File: config.mk
export PLATFORM = ihp-sg13g2
export DESIGN_NAME = interrupt_service_responder_flat
export DESIGN_NICKNAME = d
export VERILOG_FILES = /design/src/rtl/interrupt_service_responder_if.sv /design/src/rtl/interrupt_service_responder.sv /design/src/flat_wrapper.sv
export SDC_FILE = /design/constraint.sdc
export NUM_CORES = 1
export LEC_CHECK = 0
export ABC_CLOCK_PERIOD_IN_PS = 1710
export BUFFER_PORTS_ARGS = -buffer_cell sg13g2_buf_2
export CAP_MARGIN = 30
export CORE_ASPECT_RATIO = 1.1
export CORE_MARGIN = 17
export CORE_UTILIZATION = 27
export DETAILED_ROUTE_END_ITERATION = 16
export GPL_TIMING_DRIVEN = 0
export PLACE_DENSITY = 0.46
export SYNTH_ARGS = -nofsm -noshare
export SYNTH_HDL_FRONTEND = slang
export SYNTH_SLANG_ARGS = --single-unit
File: constraint.sdc
create_clock -name clk -period 1.71 [get_ports clk]
set_input_delay 0.171 -clock clk [delete_from_list [all_inputs] [get_ports clk]]
set_output_delay 0.171 -clock clk [all_outputs]
set_load 0.005 [all_outputs]
File: src/rtl/interrupt_service_responder_if.sv
// Controller <-> responder request/grant/complete bundle.
// master = interrupt controller side, slave = service responder side.
interface interrupt_service_responder_if #(
  parameter int NINTR = 4,
  parameter int CW    = 8
);
  localparam int IDXW = (NINTR > 1) ? $clog2(NINTR) : 1;

  // irq/ack form a level request: ack is only meaningful while irq=1, and the
  // responder answers each accepted grant with a single-cycle done pulse; the
  // controller must drop irq for at least one sampled cycle before re-granting.
  logic             irq;
  logic [NINTR-1:0] ack;
  logic [CW-1:0]    svc_cycles;
  logic             done;
  logic             busy;
  logic [IDXW-1:0]  vec;

  modport master (
    output irq, ack, svc_cycles,
    input  done, busy, vec
  );

  modport slave (
    input  irq, ack, svc_cycles,
    output done, busy, vec
  );
endinterface

File: src/rtl/interrupt_service_responder.sv
// CPU-side interrupt responder: latches a one-hot grant, emulates a service
// routine of programmable length, pulses done, and tracks preemption/errors.
module interrupt_service_responder #(
  parameter int NINTR   = 4,
  parameter int CW      = 8,
  parameter int CNTW    = 16,
  parameter int HOLD_TO = 15,
  localparam int IDXW   = (NINTR > 1) ? $clog2(NINTR) : 1,
  localparam int HW     = $clog2(HOLD_TO + 1)
) (
  input  logic                          clk,
  input  logic                          reset_n,
  interrupt_service_responder_if.slave  bus,
  input  logic                          err_clr,
  output logic                          dropped,
  output logic [IDXW-1:0]               dropped_vec,
  output logic                          aborted,
  output logic                          err_proto,
  output logic [CNTW-1:0]               serviced_cnt,
  output logic [1:0]                    state_dbg
);

  typedef enum logic [1:0] {
    IDLE    = 2'd0,
    SERVICE = 2'd1,
    DONE    = 2'd2,
    HOLD    = 2'd3
  } state_t;

  state_t           state, state_nx;
  logic [CW-1:0]    cnt, cnt_nx;
  logic [HW-1:0]    hcnt, hcnt_nx;
  logic [NINTR-1:0] ack_q, ack_nx;
  logic [IDXW-1:0]  vec_nx, dvec_nx;
  logic             drop_nx, abort_nx, err_set;

  logic             ack_onehot;
  logic [IDXW-1:0]  ack_idx;
  logic [CW-1:0]    svc_load;

  assign state_dbg = state;

  assign ack_onehot = (bus.ack != '0) && ((bus.ack & (bus.ack - NINTR'(1))) == '0);
  // A zero length is serviced as one cycle.
  assign svc_load   = (bus.svc_cycles == '0) ? '0 : bus.svc_cycles - CW'(1);

  always_comb begin
    ack_idx = '0;
    for (int i = 0; i < NINTR; i++) begin
      if (bus.ack[i]) ack_idx = IDXW'(i);
    end
  end

  always_comb begin
    state_nx = state;
    cnt_nx   = cnt;
    hcnt_nx  = hcnt;
    ack_nx   = ack_q;
    vec_nx   = bus.vec;
    dvec_nx  = dropped_vec;
    drop_nx  = 1'b0;
    abort_nx = 1'b0;
    err_set  = 1'b0;
    case (state)
      IDLE: begin
        if (bus.irq) begin
          if (ack_onehot) begin
            vec_nx   = ack_idx;
            ack_nx   = bus.ack;
            cnt_nx   = svc_load;
            state_nx = SERVICE;
          end else begin
            err_set = 1'b1;
          end
        end
      end
      SERVICE: begin
        if (!bus.irq) begin
          abort_nx = 1'b1;
          state_nx = IDLE;
        end else if (ack_onehot && (bus.ack != ack_q)) begin
          // Higher-priority grant: restart the routine for the new source.
          drop_nx = 1'b1;
          dvec_nx = bus.vec;
          vec_nx  = ack_idx;
          ack_nx  = bus.ack;
          cnt_nx  = svc_load;
        end else begin
          if (!ack_onehot) err_set = 1'b1;
          if (cnt == '0) state_nx = DONE;
          else           cnt_nx   = cnt - CW'(1);
        end
      end
      DONE: begin
        hcnt_nx  = '0;
        state_nx = HOLD;
      end
      HOLD: begin
        if (!bus.irq) begin
          state_nx = IDLE;
        end else if (hcnt == HW'(HOLD_TO - 1)) begin
          err_set  = 1'b1;
          state_nx = IDLE;
        end else begin
          hcnt_nx = hcnt + HW'(1);
        end
      end
      default: state_nx = IDLE;
    endcase
  end

  always_ff @(posedge clk or negedge reset_n) begin
    if (!reset_n) begin
      state        <= IDLE;
      cnt          <= '0;
      hcnt         <= '0;
      ack_q        <= '0;
      bus.vec      <= '0;
      bus.done     <= 1'b0;
      bus.busy     <= 1'b0;
      dropped      <= 1'b0;
      dropped_vec  <= '0;
      aborted      <= 1'b0;
      err_proto    <= 1'b0;
      serviced_cnt <= '0;
    end else begin
      state       <= state_nx;
      cnt         <= cnt_nx;
      hcnt        <= hcnt_nx;
      ack_q       <= ack_nx;
      bus.vec     <= vec_nx;
      bus.done    <= (state_nx == DONE);
      bus.busy    <= (state_nx != IDLE);
      dropped     <= drop_nx;
      dropped_vec <= dvec_nx;
      aborted     <= abort_nx;
      // A new error in the same cycle as err_clr keeps the flag set.
      err_proto   <= (err_proto & ~err_clr) | err_set;
      if ((state_nx == DONE) && (serviced_cnt != '1))
        serviced_cnt <= serviced_cnt + CNTW'(1);
    end
  end

endmodule
File: src/flat_wrapper.sv
// flat-port wrapper written by rule: the top's interface ports become plain ports
module interrupt_service_responder_flat 
#(
  parameter int NINTR   = 4,
  parameter int CW      = 8,
  parameter int CNTW    = 16,
  parameter int HOLD_TO = 15,
  localparam int IDXW   = (NINTR > 1) ? $clog2(NINTR) : 1,
  localparam int HW     = $clog2(HOLD_TO + 1)
)
  (clk, reset_n, err_clr, dropped, dropped_vec, aborted, err_proto, serviced_cnt, state_dbg, bus_irq, bus_ack, bus_svc_cycles, bus_done, bus_busy, bus_vec);
  interrupt_service_responder_if #(.NINTR(NINTR), .CW(CW)) bus_i ();
  input  logic clk;
  input  logic reset_n;
  input  logic err_clr;
  output logic dropped;
  output logic [IDXW-1:0] dropped_vec;
  output logic aborted;
  output logic err_proto;
  output logic [CNTW-1:0] serviced_cnt;
  output logic [1:0] state_dbg;
  input wire logic [$bits(bus_i.irq)-1:0] bus_irq;
  input wire logic [$bits(bus_i.ack)-1:0] bus_ack;
  input wire logic [$bits(bus_i.svc_cycles)-1:0] bus_svc_cycles;
  output wire logic [$bits(bus_i.done)-1:0] bus_done;
  output wire logic [$bits(bus_i.busy)-1:0] bus_busy;
  output wire logic [$bits(bus_i.vec)-1:0] bus_vec;
  assign bus_i.irq = bus_irq;
  assign bus_i.ack = bus_ack;
  assign bus_i.svc_cycles = bus_svc_cycles;
  assign bus_done = bus_i.done;
  assign bus_busy = bus_i.busy;
  assign bus_vec = bus_i.vec;
  interrupt_service_responder #(.NINTR(NINTR), .CW(CW), .CNTW(CNTW), .HOLD_TO(HOLD_TO)) u_core (.clk(clk), .reset_n(reset_n), .bus(bus_i), .err_clr(err_clr), .dropped(dropped), .dropped_vec(dropped_vec), .aborted(aborted), .err_proto(err_proto), .serviced_cnt(serviced_cnt), .state_dbg(state_dbg));
endmodule
==> flow_metrics.tcl, run 1 <==
set metrics [dict create \
    r2r.worst_path.cells 9 \
    rrSetupSlack_ps 110 \
    finalWorstSetupSlack_ps 108 \
    clk_pin_slew_worst_paths_ps 50 \
    overflow 0 \
    layout_commonest_cell "buf_2" \
    postCtsHoldBufs 0 \
    instances_no_fill 319 \
    irDropWorstVdd_mv 6.07 \
    maxCapViolCount 0 \
    worst_hold_path.endpoint "u_core.cnt[7]" \
    cts_sinks 43 \
    grt_usage_pct 4.34 \
    antenna_found_initial 0 \
    layout.nets 332 \
    area_delta_synth_final_pct 15.7 \
    synth_mux_area_share_pct 5.64 \
    drt_pass1_iterations 4 \
    max-slew-margin-rel_pct 80.4 \
    layout_common_cells "buf_2, dfrbpq_1, inv_1" \
    htreeDepth 3 \
    total_power_mw 3.04 \
    finalWirelength_microns 7540 \
    r2r_end "u_core.serviced_cnt[14]" \
    clock_skew_ps 5.02 \
    cts_buffers 9 \
    seq_area_sq_um 2110 \
    syn_inst 248 \
    path_class "flop to flop" \
    whs_ps 135 \
    tns_ps 0 \
    powerDensity_nw_per_um2 627 \
    p_switching_uw 756 \
    viasPerCell 5.91 \
    drtIter0Drc 85 \
    ys_warn_count 1 \
    dp.cells 301 \
    cp.arrival_ps 1720 \
    synth_nets 264 \
    layout-drive-gt1-share_pct 20.1 \
    start_kind "flop" \
    period_needed_ps 1600 \
    synth-compound-area-share_pct 9.58 \
    synth-main-ff-cell "dfrbpq_1" \
    rsz0062_at_grt "yes" \
    syn_area_per_cell_sq_um 16.9 \
    pwr-share-seq_pct 61.0 \
    nFillCells 1010 \
    cts_root_buf "buf_4" \
    finalHoldViolCount 0 \
    syn_area_sq_um 4180 \
    grt_pass1_vias 1956 \
    fmax_mhz 624 \
    drc 0 \
    synth_comb_area_leader "simple AND/OR/NAND/NOR gates" \
    synth-xor-area-share_pct 7.29 \
    vias 1886 \
    yosys.area_share.simple_pct 22.1 \
    dpl.hpwl_microns 5820 \
    worst_hold_path.num_cells 3 \
    routedWlPerCell_microns 23.6 \
    antenna_cells 0 \
    r2r-start "u_core.cnt[0]" \
    maxSlewViolCount 0 \
    rows 34 \
    die_area_sq_um 25100 \
    setup_viol 0 \
    clkPwrFrac_pct 14.2 \
    start_util_pct 27.6 \
    worstMarginPinSlew_ps 491 \
    hp-class "input pin to flop" \
    status "complete, no violations" \
    worstPathMaxFanout 8 \
    cts_buffer_depth 2 \
    synth_seq_cells 43 \
    synth.distinct_cells 31 \
    grt_first_pass_wirelength_microns 12000 \
    hp-start "bus_svc_cycles[7]" \
    cts_tree "done" \
    seq_area_frac_synth_pct 50.4 \
    fin_crit_sh_pct 93.7 \
    leakage_nw 665 \
    taps 0 \
    crit_required_ps 1830 \
    ant_nets 0 \
    core_area_sq_um 15200 \
    netSwitchingFraction_pct 24.9 \
    drv_fanout 0 \
    multi_input_area_sq_um 1870 \
    gp_congestion 0.474 \
    cp-end-kind "flop" \
    clk_latency_ps 230 \
    die-height_microns 165 \
    die_w_microns 153 \
    post-place-ws_ps -70.6 \
    ios 43 \
    io_buffer_count 41 \
    grt_max_degree 9 \
    p_int_mw 2.28 \
    p_comb_share_pct 24.8 \
]
## cells in the mapped netlist (all sizes together), types with 3 or more instances
| library cell | number | area [sq um] |
|---|---|---|
| a21o | 4 | 50.8 |
| a21oi | 6 | 54.4 |
| a22oi | 10 | 108 |
| and2 | 5 | 45.4 |
| buf | 7 | 68.9 |
| dfrbpq | 43 | 2110 |
| inv | 25 | 142 |
| mux2 | 13 | 236 |
| nand2 | 23 | 171 |
| nand2b | 8 | 72.6 |
| nand3 | 11 | 99.8 |
| nand4 | 9 | 98.0 |
| nor2 | 13 | 94.3 |
| nor3 | 12 | 109 |
| nor4 | 7 | 109 |
| o21ai | 19 | 172 |
| or2 | 3 | 27.2 |
| xnor2 | 12 | 174 |
| xor2 | 9 | 131 |
## power by group through the flow
stage	clock [mW]	sequential, mW	combinational (mW)
after CTS	0.451	1.85	0.754
after floorplan	0	1.84	0.525
final	0.432	1.85	0.753
after global placement	0	1.87	0.729
after detailed placement	0	1.87	0.750
after global routing	0.496	1.88	0.855
## layout make-up
class                   count  area share, %
clock inverters             5          0.562
inverters                  25           2.92
clock buffers               9           2.70
flip-flops and latches     43           43.5
repair buffers             57           10.2
multi-input cells         173           38.7
plain buffers               7           1.42
## flip-flops by register name, summed over array words and instances (netlist names)
signal               flops
u_core.aborted           1
u_core.ack_q             4
u_core.bus.busy          1
u_core.bus.done          1
u_core.bus.vec           2
u_core.cnt               8
u_core.dropped           1
u_core.dropped_vec       2
u_core.err_proto         1
u_core.hcnt              4
u_core.serviced_cnt     16
u_core.state_dbg         2
## worst max path at each step
stage	endpoint	cells past startpoint	startpoint	slack (ps)
finish	u_core.serviced_cnt[14]	9	u_core.cnt[0]	110
global route	u_core.serviced_cnt[14]	9	u_core.cnt[0]	-10
CTS	u_core.serviced_cnt[14]	8	u_core.state_dbg[0]	8
detailed placement	u_core.serviced_cnt[14]	10	bus_ack[1]	-70
global placement	u_core.serviced_cnt[14]	9	bus_ack[1]	110
floorplan	u_core.serviced_cnt[14]	8	u_core.cnt[0]	330
## through the flow
| step | instance area [sq um] | utilization, % |
|---|---|---|
| 3_5_place_dp | 4640 | 30.6 |
| 4_1_cts | 4800 | 31.6 |
| 5_1_grt | 4840 | 31.9 |
| 6_report | 4840 | 31.9 |
| 3_3_place_gp | 4560 | 30.0 |
| 2_1_floorplan | 4180 | - |
## kinds of logic after synthesis
| group | count (synthesis) |
|---|---|
| and+or+nand+nor | 99 |
| DFF | 43 |
| AOI/OAI and AO/OA | 40 |
| buffers and inverters | 32 |
| xor gates and xnor gates | 21 |
| muxes | 13 |
## metal layers
metal	vias up	wire length (microns)	track usage [%]	part of all wire, %
Metal1	1036	-	-	-
Metal2	838	4030	11.0	53
Metal3	12	3480	6.92	46
Metal4	0	28	0	0.37
Metal5	-	0	0	0
## critical path, cell delays in order, from the launching register on
cell	delay [ps]
dfrbpq_1	210
or4_1	220
buf_4	100
nor4_2	180
nand4_1	160
buf_4	110
buf_2	130
inv_4	40
and4_1	180
mux2_1	160
## repair_timing
action,4_1_cts,5_1_grt
setup buffers,0,4
pin swaps,1,2
endpoints found under the hold margin,0,0
setup endpoints to repair,1,13
gates resized for setup,0,4
Power figures use the tool's default switching activity.
==> inputs of run 2 (changes only) <==
--- a/config.mk
+++ b/config.mk
@@ -5,7 +5,7 @@
 export SDC_FILE = /design/constraint.sdc
 export NUM_CORES = 1
 export LEC_CHECK = 0
-export ABC_CLOCK_PERIOD_IN_PS = 1710
+export ABC_CLOCK_PERIOD_IN_PS = 1560
 export BUFFER_PORTS_ARGS = -buffer_cell sg13g2_buf_2
 export CAP_MARGIN = 30
 export CORE_ASPECT_RATIO = 1.1
@@ -14,6 +14,8 @@
 export DETAILED_ROUTE_END_ITERATION = 16
 export GPL_TIMING_DRIVEN = 0
 export PLACE_DENSITY = 0.46
+export RECOVER_POWER = 25
+export SETUP_SLACK_MARGIN = 0.15
 export SYNTH_ARGS = -nofsm -noshare
 export SYNTH_HDL_FRONTEND = slang
 export SYNTH_SLANG_ARGS = --single-unit
==> constraint.sdc (replaced) <==
create_clock -name clk -period 1.56 [get_ports clk]
set_input_delay 0.156 -clock clk [delete_from_list [all_inputs] [get_ports clk]]
set_output_delay 0.156 -clock clk [all_outputs]
set_load 0.005 [all_outputs]
==> run 2 against run 1 <==
Flip-flop and latch count unchanged. Fmax up 11%. Clock skew about the same. Largest power group unchanged.
==> flow_metrics.tcl, run 2 (synthesized netlist as in run 1, its figures left out) <==
set metrics [dict create \
    layout-drive-gt1-share_pct 24.0 \
    largest_reg_flops 16 \
    drt_pass1_iterations 4 \
    clk_pin_slew_worst_paths_ps 50 \
    routedLengthmetal2_microns 4130 \
    area_delta_synth_final_pct 22.6 \
    vias 1952 \
    grt_max_degree 9 \
    regMostFlops "u_core.serviced_cnt" \
    fin_crit_sh_pct 92.3 \
    path_class "flop to flop" \
    cp.arrival_ps 1560 \
    nFillCells 998 \
    dpl.hpwl_microns 5820 \
    ant_nets 0 \
    drtIter0Drc 78 \
    gp_congestion 0.474 \
    antenna_cells 0 \
    largestRegisters "u_core.serviced_cnt x16, u_core.cnt x8" \
    layout.nets 346 \
    path_cells "or4_1 -> buf_8 -> nor4_2 -> nand4_1 -> buf_4 -> buf_16 -> inv_8 -> and4_1 -> mux2_1" \
    ios 43 \
    drv_fanout 0 \
    whs_ps 124 \
    worstPathMaxFanout 6 \
    cts_root_buf "buf_4" \
    grt_usage_pct 4.44 \
    powerDensity_nw_per_um2 676 \
    crit_required_ps 1680 \
    grt_first_pass_wirelength_microns 12400 \
    wl_metal4_microns 103 \
    grt_pass1_vias 2019 \
    rsz0062_at_grt "yes" \
    wl_metal3_microns 3530 \
    overflow 0 \
    antenna_found_initial 0 \
    routedWlPerCell_microns 23.3 \
    layout_common_cells "buf_2, dfrbpq_1, inv_1" \
    maxSlewViolCount 0 \
    hp-class "input pin to flop" \
    core_area_sq_um 15200 \
    instances_no_fill 333 \
    drc 0 \
    cts_buffers 9 \
    finalWirelength_microns 7770 \
    clock_skew_ps 4.67 \
    cts_sinks 43 \
    layout_commonest_cell "buf_2" \
    taps 0 \
    cp-end-kind "flop" \
    slowest_stage "or4_1" \
    die-height_microns 165 \
    period_needed_ps 1440 \
    clk_latency_ps 230 \
    maxCapViolCount 0 \
    max-slew-margin-rel_pct 83.6 \
    die_area_sq_um 25100 \
    start_kind "flop" \
    io_buffer_count 41 \
    setup_viol 0 \
    start_util_pct 27.6 \
    leakage_nw 653 \
    htreeDepth 3 \
    irDropWorstVdd_mv 11.5 \
    status "complete, no violations" \
    finalHoldViolCount 0 \
    cts_tree "done" \
    critPathMaxStageDelay_ps 230 \
    postCtsHoldBufs 0 \
    fmax_mhz 694 \
    dp.cells 301 \
    rows 34 \
    die_w_microns 153 \
    worstMarginPinSlew_ps 411 \
    cts_buffer_depth 2 \
    viasPerCell 5.86 \
]
==> run 2: cell count changes in the layout (fill, tap and decap cells not counted), sizes merged <==
cell / previous run / this run
buf: 73 / 87
==> run 2: routing by layer <==
layer | track usage (%) | share of wire [%]
Metal2 | 11.3 | 53
Metal3 | 7.03 | 45
Metal4 | 0 | 1.3
Metal5 | 0 | 0
==> run 2: layout make-up <==
class	instances	area (sq um)	area share, %
repair buffers	71	704	13.7
clock buffers	9	131	2.55
plain buffers	7	94.3	1.84
multi-input cells	173	1910	37.3
inverters	25	152	2.97
flip-flops and latches	43	2110	41.1
clock inverters	5	27.2	0.530
==> run 2: critical path: cells and delay by family (launching register included) <==
family	cells	cell delay, ps
flip-flops	1	180
multiplexers	1	160
buffers and inverters	4	310
AND/OR/NAND/NOR	4	680
==> run 2: what timing repair did <==
action,in CTS,in global routing
setup buffers,17,1
pin swaps,7,10
resized for setup,17,14
endpoints found under the setup margin,23,24
==> run 2: path summary, 6_finish.rpt <==
check                           cells after the start  slack [ps]                   from                      end
worst min register to register                      2         290  u_core.dropped_vec[0]    u_core.dropped_vec[0]
worst max register to register                      9         120          u_core.cnt[3]  u_core.serviced_cnt[14]
max in group asynchronous                           3         880                reset_n           u_core.aborted
worst max-delay path                                9         120          u_core.cnt[3]  u_core.serviced_cnt[14]
min in group asynchronous                           2         310                reset_n      u_core.state_dbg[1]
worst min-delay path                                3         120      bus_svc_cycles[7]            u_core.cnt[7]
==> run 2: power breakdown <==
group          internal, mW  switching, mW  total [mW]
clock                 0.222          0.251       0.473
combinational         0.497          0.473       0.970
sequential             1.89          0.137        2.02
==> run 2: per-stage QoR <==
step,power [mW],setup TNS [ps],area (sq um),util (%),setup WS [ps]
finish,3.47,0,5130,33.8,120
global route,3.69,0,5130,33.8,12.1
CTS,3.41,0,5020,33.0,115
detailed placement,2.87,-1270,4640,30.6,-206
global placement,2.85,-29.2,4560,30.0,-29.2
floorplan,2.59,0,4180,-,184
==> inputs of run 3 (changes only) <==
--- a/config.mk
+++ b/config.mk
@@ -10,10 +10,10 @@
 export CAP_MARGIN = 30
 export CORE_ASPECT_RATIO = 1.1
 export CORE_MARGIN = 17
-export CORE_UTILIZATION = 27
+export CORE_UTILIZATION = 56
 export DETAILED_ROUTE_END_ITERATION = 16
 export GPL_TIMING_DRIVEN = 0
-export PLACE_DENSITY = 0.46
+export PLACE_DENSITY = 0.83
 export RECOVER_POWER = 25
 export SETUP_SLACK_MARGIN = 0.15
 export SYNTH_ARGS = -nofsm -noshare
==> run 3 against run 2 <==
Register-to-register slack worse by 70 ps. Die area down 42%. Combinational power decreased by 0.9%. Fmax shrank 4.4%. Final cell count up 0.60%. Non-clock buffer count rose by 2. Total power barely moved. Largest cell class unchanged.
==> flow_metrics.tcl, run 3 (synthesized netlist as in run 1, its figures left out) <==
set metrics [dict create \
    status "complete, no violations" \
    cp_top_family "simple AND/OR/NAND/NOR gates" \
    cp.arrival_ps 1620 \
    overflow 0 \
    core_area_sq_um 7140 \
    largest_reg_flops 16 \
    io_buffer_count 41 \
    htreeDepth 3 \
    drc 0 \
    period_needed_ps 1510 \
    critPathMaxStageDelay_ps 250 \
    rows 23 \
    netSwitchingFraction_pct 25.0 \
    antenna_cells 0 \
    layout.nets 348 \
    worst_hold_path.endpoint "u_core.cnt[7]" \
    dpl.hpwl_microns 5280 \
    p_int_mw 2.60 \
    design_area_sq_um 5170 \
    ios 43 \
    path_class "flop to flop" \
    leakage_nw 160 \
    taps 0 \
    grt_max_degree 9 \
    layout-drive-gt1-share_pct 25.4 \
    placed_area_sq_um 4640 \
    cts_sinks 43 \
    path_cells "or4_1 -> buf_8 -> nor4_2 -> nand4_1 -> buf_4 -> buf_8 -> inv_4 -> and4_1 -> mux2_1" \
    ant_nets 0 \
    clock_skew_ps 6.40 \
    nFillCells 307 \
    rsz0062_at_grt "yes" \
    cts_buffers 9 \
    antenna_found_initial 0 \
    powerDensity_nw_per_um2 671 \
    die_w_microns 116 \
    fin_crit_sh_pct 96.5 \
    worstMarginPinSlew_ps 441 \
    grt_pass1_vias 1993 \
    area_delta_synth_final_pct 23.5 \
    finalHoldViolCount 0 \
    finalWirelength_microns 7620 \
    clk_latency_ps 230 \
    clk_pin_slew_worst_paths_ps 50 \
    maxCapViolCount 0 \
    regMostFlops "u_core.serviced_cnt" \
    drv_fanout 0 \
    viasPerCell 6.02 \
    cts_tree "done" \
    hp-start "bus_svc_cycles[7]" \
    die-height_microns 125 \
    r2r_end "u_core.serviced_cnt[14]" \
    max-slew-margin-rel_pct 82.4 \
    maxSlewViolCount 0 \
    setup_viol 0 \
    worstPathMaxFanout 6 \
    p_switching_uw 867 \
    cts_buffer_depth 2 \
    clkPwrFrac_pct 13.7 \
    r2r.worst_path.cells 9 \
    hp-class "input pin to flop" \
    cts_root_buf "buf_4" \
    irDropWorstVdd_mv 3.85 \
    p_comb_share_pct 27.7 \
    drtIter0Drc 189 \
    layout_commonest_cell "buf_2" \
    drt_pass1_iterations 5 \
    worst_hold_path.num_cells 3 \
    die_area_sq_um 14500 \
    rrSetupSlack_ps 50 \
    routedWlPerCell_microns 22.8 \
    grt_first_pass_wirelength_microns 11800 \
    largestRegisters "u_core.serviced_cnt x16, u_core.cnt x8" \
    layout_common_cells "buf_2, dfrbpq_1, inv_1" \
    grt_usage_pct 7.15 \
    whs_ps 130 \
    r2r-start "u_core.cnt[3]" \
    crit_required_ps 1670 \
    cp-end-kind "flop" \
    slowest_stage "or4_1" \
    fmax_mhz 664 \
    vias 2016 \
    worst-path-buf-inv 4 \
    path_common_cell "buf_8" \
    post-route-util_pct 72.4 \
    pwr-share-seq_pct 58.6 \
    postCtsHoldBufs 0 \
    start_kind "flop" \
    start_util_pct 58.6 \
    gp_congestion 0.502 \
]
run 3: changes by cell type in the layout (fill, tap and decap cells not counted), sizes merged:
cell  before  now
buf       87   89
run 3: worst max-delay path by stage:
| stage | startpoint | to | cells after the start |
|---|---|---|---|
| 6_report | u_core.cnt[3] | u_core.serviced_cnt[14] | 9 |
| 5_1_grt | u_core.cnt[3] | u_core.serviced_cnt[14] | 9 |
| 3_3_place_gp | bus_ack[1] | u_core.serviced_cnt[14] | 9 |
| 2_1_floorplan | u_core.cnt[0] | u_core.serviced_cnt[14] | 8 |
| 3_5_place_dp | bus_ack[1] | u_core.serviced_cnt[14] | 10 |
| 4_1_cts | u_core.cnt[3] | u_core.serviced_cnt[14] | 9 |
run 3: through the flow:
| step | setup WS (ps) | TNS [ps] | power [mW] | instances |
|---|---|---|---|---|
| 3_3_place_gp | 19.2 | 0 | 2.81 | 289 |
| 2_1_floorplan | 184 | 0 | 2.59 | 248 |
| 4_1_cts | 134 | 0 | 3.39 | 330 |
| 5_1_grt | -73.6 | -160 | 3.66 | 335 |
| 6_report | 54.1 | 0 | 3.47 | 335 |
| 3_5_place_dp | -146 | -693 | 2.86 | 301 |
run 3: routing by layer:
layer / GRT usage (%) / up-vias / part of all wire, % / wire length (microns)
Metal1: - / 1066 / - / -
Metal2: 19.6 / 911 / 58 / 4430
Metal3: 10.1 / 39 / 39 / 2980
Metal4: 0.263 / 0 / 2.8 / 213
Metal5: 0 / - / 0 / 0
run 3: timing repair:
action | in CTS | in global routing
setup buffers | 15 | 5
resized for setup | 14 | 19
setup endpoints to repair | 21 | 24
pin swaps | 6 | 19
run 3: final cells by class:
cell class                 count  area, sq um  share of cell area [%]
buffer                         7         94.3                    1.83
clock buffer                   9          131                    2.53
clock inverter                 5         27.2                   0.527
inverter                      25          143                    2.77
multi-input combinational    173         1950                    37.7
sequential                    43         2110                    40.9
timing repair buffer          73          713                    13.8
run 3: worst reg2reg max path: stages, from the launching register on:
cell and delay (ps):
dfrbpq_1 190, or4_1 250, buf_8 100, nor4_2 130, nand4_1 150, buf_4 120, buf_8 80, inv_4 30
and4_1 180, mux2_1 170
run 3: power by group through the flow:
| stage | logic (mW) | clock network [mW] | registers (mW) |
|---|---|---|---|
| 6_report | 0.961 | 0.475 | 2.03 |
| 5_1_grt | 1.08 | 0.522 | 2.06 |
| 4_1_cts | 0.887 | 0.480 | 2.03 |
| 3_5_place_dp | 0.809 | 0 | 2.05 |
| 3_3_place_gp | 0.768 | 0 | 2.04 |
| 2_1_floorplan | 0.575 | 0 | 2.01 |
